`src/rtl/unified_mem_arbiter.sv`:
```
// Arbiter that shares one single-port memory between instruction fetch (IF) and data (D) requesters.
// One transaction outstanding at a time, with a data-burst limit so fetches are not starved, and a BUSY timeout.
module unified_mem_arbiter #(
    parameter int MAX_DATA_BURST = 4,
    parameter int TIMEOUT        = 255
) (
    input  logic        clk,
    input  logic        reset,
    input  logic        if_req,
    input  logic [31:0] if_addr,
    output logic        if_rvalid,
    output logic [31:0] if_rdata,
    input  logic        d_req,
    input  logic        d_we,
    input  logic [31:0] d_addr,
    input  logic [31:0] d_wdata,
    input  logic [3:0]  d_wstrb,
    output logic        d_rvalid,
    output logic [31:0] d_rdata,
    output logic        bus_err,
    output logic        mem_req,
    output logic        mem_we,
    output logic [31:0] mem_addr,
    output logic [31:0] mem_wdata,
    output logic [3:0]  mem_wstrb,
    input  logic        mem_ready,
    input  logic [31:0] mem_rdata,
    output logic        stall_if,
    output logic        stall_mem
);
    localparam int SW = (MAX_DATA_BURST < 1) ? 1 : $clog2(MAX_DATA_BURST + 1);
    localparam int TW = (TIMEOUT < 1) ? 1 : $clog2(TIMEOUT + 1);

    typedef enum logic {IDLE = 1'b0, BUSY = 1'b1} state_e;
    typedef enum logic {OWN_IF = 1'b0, OWN_D = 1'b1} owner_e;

    state_e        state_q, state_d;
    owner_e        owner_q, owner_d;
    logic [SW-1:0] streak_q, streak_d;
    logic [TW-1:0] tmo_q, tmo_d, tmo_inc;
    logic [31:0]   addr_q, addr_d, wdata_q, wdata_d;
    logic          we_q, we_d;
    logic [3:0]    wstrb_q, wstrb_d;
    logic          if_rvalid_q, if_rvalid_d, d_rvalid_q, d_rvalid_d;
    logic          bus_err_q, bus_err_d;
    logic [31:0]   if_rdata_q, if_rdata_d, d_rdata_q, d_rdata_d;
    logic          if_elig, d_elig, grant_if, grant_d, done_ok, done_err;

    // Fetches are word aligned; the low address bits are dropped deliberately.
    logic unused_if_addr;
    assign unused_if_addr = ^if_addr[1:0];

    always_ff @(posedge clk) begin
        if (reset) begin
            state_q     <= IDLE;
            owner_q     <= OWN_IF;
            streak_q    <= '0;
            tmo_q       <= '0;
            addr_q      <= '0;
            wdata_q     <= '0;
            we_q        <= 1'b0;
            wstrb_q     <= '0;
            if_rvalid_q <= 1'b0;
            d_rvalid_q  <= 1'b0;
            bus_err_q   <= 1'b0;
            if_rdata_q  <= '0;
            d_rdata_q   <= '0;
        end else begin
            state_q     <= state_d;
            owner_q     <= owner_d;
            streak_q    <= streak_d;
            tmo_q       <= tmo_d;
            addr_q      <= addr_d;
            wdata_q     <= wdata_d;
            we_q        <= we_d;
            wstrb_q     <= wstrb_d;
            if_rvalid_q <= if_rvalid_d;
            d_rvalid_q  <= d_rvalid_d;
            bus_err_q   <= bus_err_d;
            if_rdata_q  <= if_rdata_d;
            d_rdata_q   <= d_rdata_d;
        end
    end

    always_comb begin
        // A requester whose completion pulse is showing this cycle is still holding the old request.
        if_elig  = if_req & ~if_rvalid_q;
        d_elig   = d_req & ~d_rvalid_q;
        grant_if = 1'b0;
        grant_d  = 1'b0;
        if (state_q == IDLE) begin
            grant_if = if_elig & (~d_elig | (streak_q == SW'(MAX_DATA_BURST)));
            grant_d  = d_elig & ~grant_if;
        end
        tmo_inc  = tmo_q + TW'(1);
        done_ok  = (state_q == BUSY) & mem_ready;
        done_err = (state_q == BUSY) & ~mem_ready & (tmo_inc == TW'(TIMEOUT));

        state_d     = state_q;
        owner_d     = owner_q;
        streak_d    = streak_q;
        tmo_d       = tmo_q;
        addr_d      = addr_q;
        wdata_d     = wdata_q;
        we_d        = we_q;
        wstrb_d     = wstrb_q;
        if_rvalid_d = (done_ok | done_err) & (owner_q == OWN_IF);
        d_rvalid_d  = (done_ok | done_err) & (owner_q == OWN_D);
        bus_err_d   = done_err;
        if_rdata_d  = if_rdata_q;
        d_rdata_d   = d_rdata_q;

        case (state_q)
            IDLE: begin
                if (grant_if) begin
                    state_d  = BUSY;
                    owner_d  = OWN_IF;
                    streak_d = '0;
                    tmo_d    = '0;
                    addr_d   = {if_addr[31:2], 2'b00};
                    wdata_d  = '0;
                    we_d     = 1'b0;
                    wstrb_d  = '0;
                end else if (grant_d) begin
                    state_d  = BUSY;
                    owner_d  = OWN_D;
                    if (streak_q != SW'(MAX_DATA_BURST))
                        streak_d = streak_q + SW'(1);
                    tmo_d    = '0;
                    addr_d   = d_addr;
                    wdata_d  = d_wdata;
                    we_d     = d_we;
                    wstrb_d  = d_we ? d_wstrb : 4'b0000;
                end
            end
            BUSY: begin
                if (done_ok || done_err)
                    state_d = IDLE;
                else
                    tmo_d = tmo_inc;
            end
            default: state_d = IDLE;
        endcase

        // mem_ready wins over a coinciding timeout because done_err requires ~mem_ready.
        if (done_ok || done_err) begin
            if (owner_q == OWN_IF)
                if_rdata_d = done_ok ? mem_rdata : 32'h0;
            else
                d_rdata_d = done_ok ? mem_rdata : 32'h0;
        end
    end

    always_comb begin
        mem_req   = (state_q == BUSY);
        mem_we    = we_q;
        mem_addr  = addr_q;
        mem_wdata = wdata_q;
        mem_wstrb = wstrb_q;
        if_rvalid = if_rvalid_q;
        d_rvalid  = d_rvalid_q;
        bus_err   = bus_err_q;
        if_rdata  = if_rdata_q;
        d_rdata   = d_rdata_q;
        stall_if  = if_req & ~if_rvalid_q;
        stall_mem = d_req & ~d_rvalid_q;
    end
endmodule
```
`config.mk`:
```
export PLATFORM = asap7
export DESIGN_NAME = unified_mem_arbiter
export DESIGN_NICKNAME = d
export VERILOG_FILES = /design/src/rtl/unified_mem_arbiter.sv
export SDC_FILE = /design/constraint.sdc
export NUM_CORES = 1
export LEC_CHECK = 0
export BUFFER_PORTS_ARGS = -buffer_cell BUFx2_ASAP7_75t_R
export CORE_MARGIN = 1
export CORE_UTILIZATION = 53
export CORNER = WC
export CTS_BUF_LIST = BUFx2_ASAP7_75t_R BUFx4_ASAP7_75t_R BUFx8_ASAP7_75t_R
export CTS_CLUSTER_SIZE = 10
export DETAILED_ROUTE_END_ITERATION = 6
export PLACE_DENSITY = 0.82
export RECOVER_POWER = 50
export SLEW_MARGIN = 10
export SYNTH_ARGS = -nofsm -noshare
export SYNTH_HDL_FRONTEND = slang
export SYNTH_SLANG_ARGS = --single-unit
```
`constraint.sdc`:
```
# times in ps, capacitances in fF
create_clock -name clk -period 580 [get_ports clk]
set_clock_uncertainty 20 [all_clocks]
set_input_delay 87 -clock clk [delete_from_list [all_inputs] [get_ports clk]]
set_output_delay 87 -clock clk [all_outputs]
set_load 5 [all_outputs]
```
After elaboration in Yosys (flattened, before gate mapping)
Index checks and enable logic that the tools add are counted.

Bitwise operators: 18. Equal/unequal tests: 5. Add/subtract/negate cells: 2. Multiplexer cells: 25. Reduce and logical (&&, ||, !) cells: 8.

Operators with widths (number): 32-bit two-way mux (5); 8-bit two-way mux (3); 8-bit case mux with 2 select lines (1); 4-bit two-way mux (3); 1-bit AND (9); 1-bit two-way mux (9); 3-bit two-way mux (3); 8-bit by 1-bit adder with 8-bit output (second input constant) (1); 8-bit == test (second input constant) (1); 2-bit AND reduction (4); 1-bit NOT (7); 3-bit inequality test (second input constant) (2); 2-bit nonzero test (2); 3-bit by 1-bit adder with 3-bit output (second input constant) (1); 3-bit == test (second input constant) (1); 3-bit AND reduction (1); 2-bit inequality test (second input constant) (1); 1-bit OR (2); 1-bit case mux with 2 select lines (1); 1-bit logical OR (1).

Bits of input ports: 138. Logic and storage cells: 71. Output and inout port bits: 139. Register bits after elaboration: 149.

Logic depth before layout (Yosys ltp)
Gate-level depths: netlist of the first run.

Depth after elaboration: 11. Depth in mapped cells: 8. Mapped depth without buffers: 5.

Worst setup path after synthesis of the first run
No wires, ideal clock.

Kind: flip-flop to flip-flop. From: register tmo_q[2]. To: register d_rdata_q[10] (netlist: d_rdata[10]). Cell stages (with the launch flop): 9. Period minus slack after synthesis: 487.8 ps. Buffers on the path: 3. Setup time: 27.3 ps. Required time: 532.7 ps. Arrival: 440.5 ps. Path slack: 92.2 ps. Path through: DFFHQNx1 BUFx6f OR4x2 XNOR2x1 OA31x2 OA21x2 BUFx6f AO32x1 BUFx3.

Word-level cells in the longest chain between the ends: 5.

Ends and longest elaborated chain: from (decl) (RTL line 40) `logic [TW-1:0] tmo_q, tmo_d, tmo_inc;`; from (signal assigned) (RTL line 72) `tmo_q <= tmo_d;`; 8-bit by 1-bit adder with 8-bit output (RTL line 95) `tmo_inc = tmo_q + TW'(1);`; 8-bit == test (RTL line 97) `done_err = (state_q == BUSY) & ~mem_ready & (tmo_inc == TW'(TIMEOUT));`; 1-bit AND (RTL line 97); 1-bit logical OR (RTL line 146) `if (done_ok || done_err) begin`; 2-bit AND reduction (no line); to (signal assigned) (RTL line 81) `d_rdata_q <= d_rdata_d;`; to (decl) (RTL line 46) `logic [31:0] if_rdata_q, if_rdata_d, d_rdata_q, d_rdata_d;`.

No other way between the ends. A chain may end at the register's enable or synchronous reset.

Worst setup path in the final report of the first run
From: register state_q (netlist: mem_req). To: register addr_q[24] (netlist: mem_addr[24]).

Word-level cells in the longest chain between the ends: 3. Elaborated cells on any way between the ends: 6. Classes of those cells: mux: 3; bitwise: 1; reduce/logical: 2.

Ends and longest elaborated chain: from (decl) (RTL line 37) `state_e state_q, state_d;`; from (signal assigned) (RTL line 69) `state_q <= state_d;`; 1-bit two-way mux (RTL line 91) `if (state_q == IDLE) begin`; 2-bit nonzero test (no line); 2-bit AND reduction (no line); to (signal assigned) (RTL line 73) `addr_q <= addr_d;`; to (decl) (RTL line 41) `logic [31:0] addr_q, addr_d, wdata_q, wdata_d;`.

Several ways; a longest one is shown, not always the timed one.

==> impl_summary.txt, run 1 <==
----------------------------------------------------
[Place]
  Post-placement cell area ... 113.2 um^2
  DP Wirelength ... approximately 1.5 mm
  Final weighted congestion in routability-driven placement ... 0.5452
  PortBufs ... 274

[Logic synthesis]
  Average instance area after synthesis ... 0.1207 um^2
  Post-Syn Area ... roughly 100 um^2
  Synthesis warning total ... 1
  Syn_nets ... 972
  Gate count after technology mapping ... ~830
  Synthesized-area fraction occupied by xor and xnor cells ... 0.8111%
  Combinational family with the most area after synthesis ... compound AO/OA/AOI/OAI gates
  Arithmetic-cell share of the synthesized area counting full adders, half adders and majority gates ... 0%
  Sequential share of the synthesized area ... 43.16%
  Flip-flop and latch count after synthesis ... 149
  Compound-cell area share of the yosys netlist ... 21.09%
  Simple-gate share of the synthesized area ... 16.50%
  Yosys cell types ... 34

[Power]
  Share of power burned in the clock network ... 33.2%
  Sw Ratio ... 31.05%
  Flop pwr share ... 45.1%
  Internal Dissipation ... 0.4063 mW
  Static Leakage ... 1575 nW
  Power Density ... between 4000 and 5000 mW/mm^2
  Combinational fraction of design power ... 21.7%
  Max IR drop VDD ... around 1.7 mV
  Net Switching ... 0.1837 mW
  Total power ... 0.5915 mW

[Setup path]
  Register-to-Register Setup Slack ... ~56 ps
  Standard cell with the maximum stage delay on the critical path ... BUFx2_ASAP7_75t_R
  Cell with the most instances on the worst path ... BUFx2_ASAP7_75t_R
  Kind of capture point of the worst setup path ... flop
  Maximum fanout encountered on the critical timing path ... 53
  CP cell instances ... BUFx2, OAI21x1, BUFx2, OA211x2
  Worst EP arrival ... 596 ps
  Bufs and invs on worst path ... 2
  Crit. Startpoint ... mem_req$_SDFF_PP0_
  Worst setup endpoint ... mem_addr[24]$_SDFFE_PP0P_
  Data required time of the worst path ... 651 ps
  Cell count of the worst reg-to-reg path ... 4
  Cell count along the critical path ... 4
  Worst path top cell family by delay ... buffers and inverters
  Worst setup SP type ... flop
  Crit-path max cell delay ... 160 ps
  Critical path class ... reg -> reg
  Worst R2R End ... mem_addr[24]$_SDFFE_PP0P_
  Reg-to-Reg Start ... mem_req$_SDFF_PP0_

[Clocking]
  Number of buffers created by CTS ... 17
  Post-CTS Repair Setup Buffers ... 0
  Post-CTS Hold Buffers ... 32
  Clock-pin slew on the worst setup and hold paths ... ~27 ps
  Resize count post-CTS ... 0
  Maximum buffer depth of the clock tree ... 2
  Clk root buf ... BUFx4_ASAP7_75t_R
  CTS tree ... built
  Clock tree sinks ... 149
  Number of H-tree branching levels ... 4
  Insertion delay of the later-clocked pin in the worst-skew pair ... 115 ps

[Routing]
  Routed wirelength normalized by instance count ... 1.883 um
  Total M3 wirelength after detailed routing ... about 990 um
  M4 wirelength from detailed routing ... 326 um
  Vias per cell ... 6.639
  1st-pass router iterations ... 4
  Drt drc ... 0
  Wirelength, routed ... 2.199 mm
  Routed length on M2 ... 753 um
  Post-detailed-route count of antenna-violating nets ... 0
  Total vias in the final route ... 7,754
  Detailed router's first-iteration violation count ... 241

[GRT]
  Number of global-route vias before repair ... 6,935
  Remaining global-route overflow ... 0
  First-pass GRT wire length ... 3.300 mm
  All-Layer GR Usage ... 10.29%
  Maximum number of pins on one net before global-route repair ... 65

[STA]
  Setup repair after global routing missed its margin ... no
  Final setup viols ... 0
  Final max-slew violation count ... 54
  Worst hold margin ... roughly 5.6 ps
  Summed negative setup slack over all endpoints ... 0 ps
  Worst slew slack as a fraction of its limit ... -4.230%
  Slew at the pin closest to its max-slew limit ... 333.5 ps
  Crit path time final ... 524.3 ps
  Final hold violation count ... 0
  Achievable clock frequency ... between 1.5 and 2 GHz
  Final period utilization ... between 90% and 100%

[Outcome]
  Failing checks ... slew limit
  Outcome ... complete, but fails checks

[Worst hold path]
  Worst min-delay path class ... in -> reg
  Number of cells on the worst hold path ... 2

[Cells and area]
  Most frequent standard cell in the layout excluding fill and tap cells ... BUFx2_ASAP7_75t_R
  Net total in the final layout ... 1,193
  Fraction of layout cells with a size suffix above 1 ... roughly half
  Synth-to-Final Area Change ... 22.94%
  Antenna fix cells ... 0
  Fill cell total of the finished layout ... 951
  Most frequent cells in the layout ... BUFx2_ASAP7_75t_R (349), DFFHQNx1_ASAP7_75t_R (149), INVx1_ASAP7_75t_R (147)
  Final standard cell area without fillers ... 123.8 um^2

[Run]
  Max-capacitance violation count ... 0

[Floorplan]
  Starting density of the core ... 54.36%
  Vertical die dimension ... 15.78 um
  Number of core rows ... 50
  Floorplan die area ... roughly 250 um^2
  Core area ... 185.2 um^2
  Number of placed I/O pins ... 277
  Width of the die ... 15.78 um

----------------------------------------------------
## worst reg2reg max path, stage by stage (launching register included)
cell,delay (ps)
DFFHQNx1_ASAP7_75t_R,128
BUFx2_ASAP7_75t_R,66
OAI21x1_ASAP7_75t_R,19
BUFx2_ASAP7_75t_R,161
OA211x2_ASAP7_75t_R,108
## sequential cells by signal (all words and copies together), names as in the netlist
name,flops
mem_wstrb,4
if_rvalid,1
d_rdata,32
bus_err,1
streak_q,3
mem_we,1
mem_addr,32
d_rvalid,1
owner_q,1
tmo_q,8
if_rdata,32
mem_req,1
mem_wdata,32
## synth_stat cells (all sizes together)
cell type / count / area (um^2)
AOI21: 3 / 0.3499
AO21: 33 / 2.887
OA31: 2 / 0.4374
AO31: 1 / 0.2333
AND2: 44 / 3.849
AND5: 3 / 0.3499
NAND2: 37 / 3.237
AOI211: 2 / 0.3499
AND4: 5 / 0.5249
BUF: 154 / 12.03
OR4: 6 / 0.6561
OR3: 10 / 0.8748
INV: 149 / 6.532
NOR2: 9 / 0.7873
XOR2: 1 / 0.1604
OAI21: 4 / 0.4666
OR5: 1 / 0.1166
OA211: 34 / 3.966
AO32: 64 / 7.465
XNOR2: 4 / 0.6561
OA21: 44 / 4.491
AO221: 3 / 0.4374
OAI22: 1 / 0.1458
AND3: 69 / 6.036
OR2: 2 / 0.1750
DFFHQN: 149 / 43.45
## power groups by stage
stage	registers [mW]	logic (mW)	clock network, mW
final	0.267	0.128	0.196
after global routing	0.268	0.134	0.205
after CTS	0.267	0.125	0.199
after detailed placement	0.275	0.122	0
after global placement	0.275	0.121	0
after floorplan	0.275	0.0983	0
## routing by layer
metal  GRT usage (%)  vias up  share of wire [%]
M1                 -     3128                  -
M2             22.01     3863                 34
M3             18.70      608                 45
M4             6.026      155                 15
M5             4.230        0                5.8
M6                 0        0                  0
M7                 0        -                  0
## how the worst min path moves through the flow
stage	start	endpoint	slack, ps
after CTS	d_wdata[21]	mem_wdata[21]$_SDFFE_PP0P_	1
after global routing	d_wdata[3]	mem_wdata[3]$_SDFFE_PP0P_	0.03
after detailed placement	d_rdata[13]$_SDFFE_PP0P_	d_rdata[13]$_SDFFE_PP0P_	74
after floorplan	tmo_q[6]$_SDFFE_PP0P_	tmo_q[6]$_SDFFE_PP0P_	78
after global placement	d_rdata[2]$_SDFFE_PP0P_	d_rdata[2]$_SDFFE_PP0P_	74
final	reset	tmo_q[5]$_SDFFE_PP0P_	6
## final cells by class
class	instances	area, um^2	area share (%)
clock inverter	15	3.076	2.486
clock buffer	17	2.901	2.344
inverter	149	6.561	5.302
tap	100	2.916	2.356
sequential	149	43.45	35.11
multi-input combinational	382	38.65	31.23
timing repair buffer	356	26.20	21.17
## kinds of logic (layout without fill, tap and decap cells)
| family | after synthesis | count (layout) |
|---|---|---|
| flip-flops | 149 | 149 |
| AND/OR/NAND/NOR | 186 | 186 |
| XOR/XNOR | 5 | 5 |
| buffers and inverters | 303 | 537 |
| AO/OA/AOI/OAI | 191 | 191 |
## metrics by stage
stage	setup WS [ps]	utilization, %	std cells
after CTS	84.93	65.60	1136
after detailed placement	88.42	61.11	1072
after global routing	43.27	66.83	1168
after global placement	90.79	61.11	1072
final	55.68	66.83	1168
after floorplan	92.18	-	834
No activity file was read; power rests on OpenSTA's default activity.
==> run 2, diff against run 1 <==
--- a/config.mk
+++ b/config.mk
@@ -12,7 +12,7 @@
 export CTS_BUF_LIST = BUFx2_ASAP7_75t_R BUFx4_ASAP7_75t_R BUFx8_ASAP7_75t_R
 export CTS_CLUSTER_SIZE = 10
 export DETAILED_ROUTE_END_ITERATION = 6
-export PLACE_DENSITY = 0.82
+export PLACE_DENSITY = 0.84
 export RECOVER_POWER = 50
 export SLEW_MARGIN = 10
 export SYNTH_ARGS = -nofsm -noshare
==> impl_summary.txt, run 2 (synthesized netlist as in run 1, its figures left out) <==
----------------------------------------------------
[GRT]
  All-Layer GR Usage ... 10.26% (-0.023 points)
  Maximum number of pins on one net before global-route repair ... 78 (+20%)
  Number of global-route vias before repair ... 7,017 (+1.2%)
  Remaining global-route overflow ... 0 (unchanged)
  First-pass GRT wire length ... 3.327 mm (+0.82%)

[Place]
  Final weighted congestion in routability-driven placement ... 0.5529 (+1.4%)
  Post-placement cell area ... 113.1 um^2 (about the same)
  PortBufs ... 274 (unchanged)
  Cells after DPL ... 1,070 (-0.19%)
  DP Wirelength ... 1.525 mm (+0.28%)
  Pre-CTS setup slack ... 75.22 ps (-13.20 ps)

[Setup path]
  Worst setup SP type ... flop
  Maximum fanout encountered on the critical timing path ... 32 (-40%)
  Critical path class ... reg -> reg
  CP cell instances ... OR4x2, XOR2x2, AO31x2, AOI21x1, BUFx3, AO32x1
  Cell count of the worst reg-to-reg path ... 6 (+2)
  Worst EP arrival ... 583 ps (-13 ps)
  Kind of capture point of the worst setup path ... flop
  Data required time of the worst path ... 650 ps (about the same)
  Crit-path max cell delay ... 116 ps (-44 ps)
  Standard cell with the maximum stage delay on the critical path ... DFFHQNx1_ASAP7_75t_R

[Routing]
  Post-detailed-route count of antenna-violating nets ... 0 (unchanged)
  Detailed router's first-iteration violation count ... 224 (-7.1%)
  Total vias in the final route ... 7,608 (-1.9%)
  Drt drc ... 0 (unchanged)
  M4 wirelength from detailed routing ... 308 um (-5.5%)
  Highest routed metal layer ... M5
  Vias per cell ... 6.633 (about the same)
  Total M3 wirelength after detailed routing ... 961 um (-3.0%)
  Routed wirelength normalized by instance count ... 1.895 um (+0.63%)
  Wirelength, routed ... 2.173 mm (-1.2%)
  1st-pass router iterations ... 4 (unchanged)
  Routed length on M2 ... 766 um (+1.7%)

[STA]
  Crit path time final ... 512.4 ps (-11.95 ps)
  Worst slew slack as a fraction of its limit ... 8.048% (+12 points)
  Worst Setup Slack, final ... 67.63 ps (+11.95 ps)
  Final max-slew violation count ... 0 (-100%)
  Setup repair after global routing missed its margin ... no
  Worst hold margin ... 7.933 ps (+2.310 ps)
  Summed negative setup slack over all endpoints ... 0 ps (unchanged)
  Final period utilization ... 88.34% (-2.1 points)
  Final hold violation count ... 0 (unchanged)
  Achievable clock frequency ... 1.952 GHz (+2.3%)
  Slew at the pin closest to its max-slew limit ... 294.2 ps (-39.29 ps)
  Final setup viols ... 0 (unchanged)

[Cells and area]
  Final standard cell area without fillers ... 122.0 um^2 (-1.4%)
  Most frequent cells in the layout ... BUFx2_ASAP7_75t_R (326), DFFHQNx1_ASAP7_75t_R (149), INVx1_ASAP7_75t_R (147)
  Antenna fix cells ... 0 (unchanged)
  Most frequent standard cell in the layout excluding fill and tap cells ... BUFx2_ASAP7_75t_R
  Synth-to-Final Area Change ... 21.22%
  Final standard cell count with taps included and fillers excluded ... 1,147 (-1.8%)
  Fraction of layout cells with a size suffix above 1 ... 48.14% (-1.0 points)
  Fill cell total of the finished layout ... 902 (-5.2%)
  Net total in the final layout ... 1,172 (-1.8%)
  Utilization after layout ... 65.90% (-0.94 points)

[Power]
  Sw Ratio ... 30.28% (-0.77 points)
  Share of power burned in the clock network ... 32.9% (-0.3 points)
  Combinational fraction of design power ... 21.6% (about the same)
  Static Leakage ... 1571 nW (-0.22%)
  Flop pwr share ... 45.5% (+0.4 points)
  Total power ... 0.5875 mW (-0.69%)
  Internal Dissipation ... 0.4080 mW (+0.43%)
  Max IR drop VDD ... 1.967 mV (+13%)
  Power Density ... 4815 mW/mm^2 (+0.73%)
  Net Switching ... 0.1779 mW (-3.2%)

[Floorplan]
  Vertical die dimension ... 15.78 um (unchanged)
  Starting density of the core ... 54.36% (unchanged)
  Width of the die ... 15.78 um (unchanged)
  Core area ... 185.2 um^2 (unchanged)
  Number of placed I/O pins ... 277 (unchanged)
  Number of core rows ... 50 (unchanged)
  Floorplan die area ... 249.0 um^2 (unchanged)

[Clocking]
  Number of H-tree branching levels ... 4 (unchanged)
  Insertion delay of the later-clocked pin in the worst-skew pair ... 114 ps (about the same)
  Clock-pin slew on the worst setup and hold paths ... 28 ps (about the same)
  Clock tree sinks ... 149 (unchanged)
  Number of buffers created by CTS ... 17 (unchanged)
  Maximum buffer depth of the clock tree ... 2 (unchanged)
  CTS tree ... built
  Post-CTS Repair Setup Buffers ... 0 (unchanged)
  Clk root buf ... BUFx4_ASAP7_75t_R

[Worst hold path]
  Number of cells on the worst hold path ... 3 (+1)
  Worst min-delay path class ... in -> reg

[Outcome]
  Outcome ... finished, final reports clean

[Run]
  Max-capacitance violation count ... 0 (unchanged)

----------------------------------------------------
==> run 2: cell type report <==
cell class,instances,area [um^2],area share (%)
clock inverter,14,2.274,1.864
inverter,149,6.546,5.365
timing repair buffer,335,25.11,20.58
multi-input combinational,382,38.65,31.68
clock buffer,18,3.076,2.521
tap,100,2.916,2.390
sequential,149,43.45,35.61
==> run 2: metal layers <==
| layer | up-vias | track usage [%] |
|---|---|---|
| M1 | 3086 | - |
| M2 | 3829 | 22.31 |
| M3 | 539 | 18.79 |
| M4 | 154 | 6.090 |
| M5 | 0 | 3.586 |
| M6 | 0 | 0 |
| M7 | - | 0 |
==> run 2: power by group through the flow <==
stage               registers (mW)  logic, mW  clock network, mW
floorplan                    0.275     0.0983                  0
global placement             0.275      0.121                  0
detailed placement           0.275      0.122                  0
CTS                          0.267      0.125              0.196
global route                 0.268      0.133              0.203
finish                       0.267      0.127              0.193
==> run 2: worst max-delay path: cells and delay by family (launching register included) <==
kind,cells,cell delay [ps]
buf+inv,1,69
simple gates,1,94
compound gates,3,127
flops,1,116
xor+xnor,1,48
==> run 2: final timing paths <==
kind         slack (ps)                  endpoint                    start
max                  68  if_rdata[2]$_SDFFE_PP0P_    tmo_q[2]$_SDFFE_PP0P_
min                   8  mem_addr[1]$_SDFFE_PP0P_                d_addr[1]
max reg2reg          68  if_rdata[2]$_SDFFE_PP0P_    tmo_q[2]$_SDFFE_PP0P_
min reg2reg          74   d_rdata[7]$_SDFFE_PP0P_  d_rdata[7]$_SDFFE_PP0P_
==> run 2: repair_timing <==
action                                 4_1_cts  5_1_grt
hold buffers                                33       10
gates resized for setup                      0        0
endpoints found under the hold margin       65       10
==> run 3, diff against run 2 <==
--- a/config.mk
+++ b/config.mk
@@ -5,9 +5,10 @@
 export SDC_FILE = /design/constraint.sdc
 export NUM_CORES = 1
 export LEC_CHECK = 0
+export ABC_AREA = 1
 export BUFFER_PORTS_ARGS = -buffer_cell BUFx2_ASAP7_75t_R
 export CORE_MARGIN = 1
-export CORE_UTILIZATION = 53
+export CORE_UTILIZATION = 54
 export CORNER = WC
 export CTS_BUF_LIST = BUFx2_ASAP7_75t_R BUFx4_ASAP7_75t_R BUFx8_ASAP7_75t_R
 export CTS_CLUSTER_SIZE = 10
==> impl_summary.txt, run 3 <==
----------------------------------------------------
[Clocking]
  Post-CTS Repair Setup Buffers ... 0 (unchanged)
  Maximum buffer depth of the clock tree ... 2 (unchanged)
  CTS tree ... built
  Number of H-tree branching levels ... 4 (unchanged)
  Insertion delay of the later-clocked pin in the worst-skew pair ... 114 ps (about the same)
  Clock tree sinks ... 149 (unchanged)
  Clk root buf ... BUFx4_ASAP7_75t_R
  Clock-pin slew on the worst setup and hold paths ... 27 ps (about the same)
  Number of buffers created by CTS ... 17 (unchanged)

[Place]
  Final weighted congestion in routability-driven placement ... 0.5571 (+0.76%)
  DP Wirelength ... 1.670 mm (+9.5%)
  PortBufs ... 274 (unchanged)
  Pre-CTS setup slack ... 74.84 ps (-0.3762 ps)

[Logic synthesis]
  Post-Syn Area ... 112.4 um^2 (+12%)
  Yosys cell types ... 30 (-12%)
  Most common cell in the synthesized netlist ... INVx1_ASAP7_75t_R
  Share of Yosys cell area claimed by the top area cell type ... 38.66% (-4.5 points)
  Gate count after technology mapping ... 921 (+10%)
  Syn_nets ... 1,059 (+9.0%)
  Share of flip-flops with an asynchronous set or reset ... 0% (unchanged)
  Flip-flop and latch count after synthesis ... 149 (unchanged)
  Cell type with the largest total area after synthesis ... DFFHQNx1_ASAP7_75t_R
  Most frequently used flop master after synthesis ... DFFHQNx1_ASAP7_75t_R
  Average instance area after synthesis ... 0.1220 um^2 (+1.1%)
  Sequential share of the synthesized area ... 38.66% (-4.5 points)
  Top post-synthesis cells by area ... DFFHQNx1_ASAP7_75t_R (39%), OAI21x1_ASAP7_75t_R (7.8%), AOI21x1_ASAP7_75t_R (7.6%), INVx1_ASAP7_75t_R (7.1%), BUFx2_ASAP7_75t_R (5.3%)
  Synthesis warning total ... 1 (unchanged)
  Ranking of synthesized cells by instance count ... INVx1_ASAP7_75t_R (183), DFFHQNx1_ASAP7_75t_R (149), BUFx2_ASAP7_75t_R (82), OAI21x1_ASAP7_75t_R (75), AOI21x1_ASAP7_75t_R (73)

[Routing]
  Vias per cell ... 6.525 (-1.6%)
  1st-pass router iterations ... 4 (unchanged)
  Routed length on M2 ... 806 um (+5.2%)
  Total M3 wirelength after detailed routing ... 1.081 mm (+12%)
  Post-detailed-route count of antenna-violating nets ... 0 (unchanged)
  Wirelength, routed ... 2.326 mm (+7.0%)
  Highest routed metal layer ... M5
  Routed wirelength normalized by instance count ... 1.826 um (-3.6%)
  M4 wirelength from detailed routing ... 280 um (-9.1%)
  Drt drc ... 0 (unchanged)
  Total vias in the final route ... 8,313 (+9.3%)
  Detailed router's first-iteration violation count ... 190 (-15%)

[GRT]
  All-Layer GR Usage ... 10.28% (+0.012 points)
  Maximum number of pins on one net before global-route repair ... 73 (-6.4%)
  Number of global-route vias before repair ... 7,658 (+9.1%)
  First-pass GRT wire length ... 3.609 mm (+8.5%)
  Remaining global-route overflow ... 0 (unchanged)

[STA]
  Worst Setup Slack, final ... 36.16 ps (-31.48 ps)
  Final hold violation count ... 0 (unchanged)
  Crit path time final ... 543.8 ps (+31.48 ps)
  Final period utilization ... 93.77% (+5.4 points)
  Summed negative setup slack over all endpoints ... 0 ps (unchanged)
  Worst slew slack as a fraction of its limit ... 25.50% (+17 points)
  Setup repair after global routing missed its margin ... no
  Achievable clock frequency ... 1.839 GHz (-5.8%)
  Final max-slew violation count ... 0 (unchanged)
  Final setup viols ... 0 (unchanged)
  Slew at the pin closest to its max-slew limit ... 238.4 ps (-55.86 ps)

[Power]
  Static Leakage ... 1664 nW (+5.9%)
  Max IR drop VDD ... 1.635 mV (-17%)
  Power Density ... 4365 mW/mm^2 (-9.3%)
  Total power ... 0.5866 mW (-0.15%)

[Cells and area]
  Most frequent cells in the layout ... BUFx2_ASAP7_75t_R (307), INVx1_ASAP7_75t_R (181), DFFHQNx1_ASAP7_75t_R (148)
  Antenna fix cells ... 0 (unchanged)
  Net total in the final layout ... 1,294 (+10%)
  Most frequent standard cell in the layout excluding fill and tap cells ... BUFx2_ASAP7_75t_R
  Fraction of layout cells with a size suffix above 1 ... 38.36% (-9.8 points)
  Synth-to-Final Area Change ... 19.58%

[Outcome]
  Outcome ... finished, final reports clean

[Worst hold path]
  Worst min-delay path class ... in -> reg
  Number of cells on the worst hold path ... 4 (+1)
  Source of the worst hold timing path ... mem_rdata[14]

[Setup path]
  Cell count of the worst reg-to-reg path ... 8 (+2)
  Reg-to-Reg Start ... tmo_q[0]$_SDFFE_PP0P_
  Data required time of the worst path ... 648 ps (-2 ps)
  Crit-path max cell delay ... 91 ps (-26 ps)
  Worst setup SP type ... flop
  Worst EP arrival ... 612 ps (+29 ps)
  Standard cell with the maximum stage delay on the critical path ... DFFHQNx1_ASAP7_75t_R
  CP cell instances ... NOR2x1, NAND3x1, NOR2x1, XOR2x2, AOI21x1, BUFx6f, OAI21x1, AOI21x1
  Critical path class ... reg -> reg
  Crit. Startpoint ... tmo_q[0]$_SDFFE_PP0P_
  Kind of capture point of the worst setup path ... flop
  Maximum fanout encountered on the critical timing path ... 56 (+75%)

[Floorplan]
  Core area ... 205.5 um^2 (+11%)
  Number of placed I/O pins ... 277 (unchanged)
  Starting density of the core ... 54.67% (+0.31 points)
  Vertical die dimension ... 16.43 um (+4.1%)
  Floorplan die area ... 269.8 um^2 (+8.3%)
  Width of the die ... 16.43 um (+4.1%)
  Number of core rows ... 53 (+6.0%)

[Run]
  Max-capacitance violation count ... 0 (unchanged)

----------------------------------------------------
==> run 3: path summary, 6_finish.rpt <==
path,to,slack (ps)
setup / recovery,if_rdata[24]$_SDFFE_PP0P_,36
hold / removal,if_rdata[14]$_SDFFE_PP0P_,6
setup reg to reg,if_rdata[24]$_SDFFE_PP0P_,36
hold reg to reg,if_rdata[30]$_SDFFE_PP0P_,72
==> run 3: cell families after synthesis <==
group / share of synthesized area (%)
compound gates: 25.86
xor+xnor: 1.155
buf+inv: 15.92
flops: 38.66
simple gates: 18.41
==> run 3: worst max-delay path: cells and delay by family, from the launching register on <==
family                 cells  cell delay [ps]
AO/OA/AOI/OAI              3               92
XOR/XNOR                   1               50
buffers and inverters      1               77
flip-flops                 1               91
AND/OR/NAND/NOR            3              146
==> run 3: repair_timing <==
item | 4_1_cts | 5_1_grt
setup endpoints to repair | 0 | 0
hold buffers | 0 | 24
hold endpoints to repair | 0 | 24
resized for setup | 0 | 0
==> run 3: power breakdown <==
| part | switching [mW] | leakage, nW | internal [mW] |
|---|---|---|---|
| Sequential | 0.00679 | 397 | 0.260 |
| Combinational | 0.0835 | 1190 | 0.0556 |
| Clock | 0.0906 | 73.7 | 0.0887 |
==> run 3: layout make-up <==
class                   instances  area [um^2]
clock inverters                12        1.181
multi-input cells             482        50.87
clock buffers                  19        3.149
well taps                     106        3.091
flip-flops and latches        149        43.48
fillers                      1054        71.17
repair buffers                318        24.25
inverters                     188        8.369
==> run 3: per-layer routing <==
metal	track usage (%)	vias up
M5	4.275	0
M4	4.903	174
M6	0	0
M1	-	3388
M3	19.33	522
M7	0	-
M2	22.18	4229
==> run 3: per-stage QoR <==
stage / hold WS, ps / cell area (um^2) / util, % / instances
finish: 6.236 / 134.4 / 65.38 / 1274
global route: 0.005607 / 134.4 / 65.38 / 1274
CTS: 1.963 / 132.2 / 64.32 / 1248
detailed placement: 72.32 / 127.9 / 62.21 / 1217
global placement: 71.75 / 127.9 / 62.21 / 1217
floorplan: 79.83 / 112.4 / - / 921
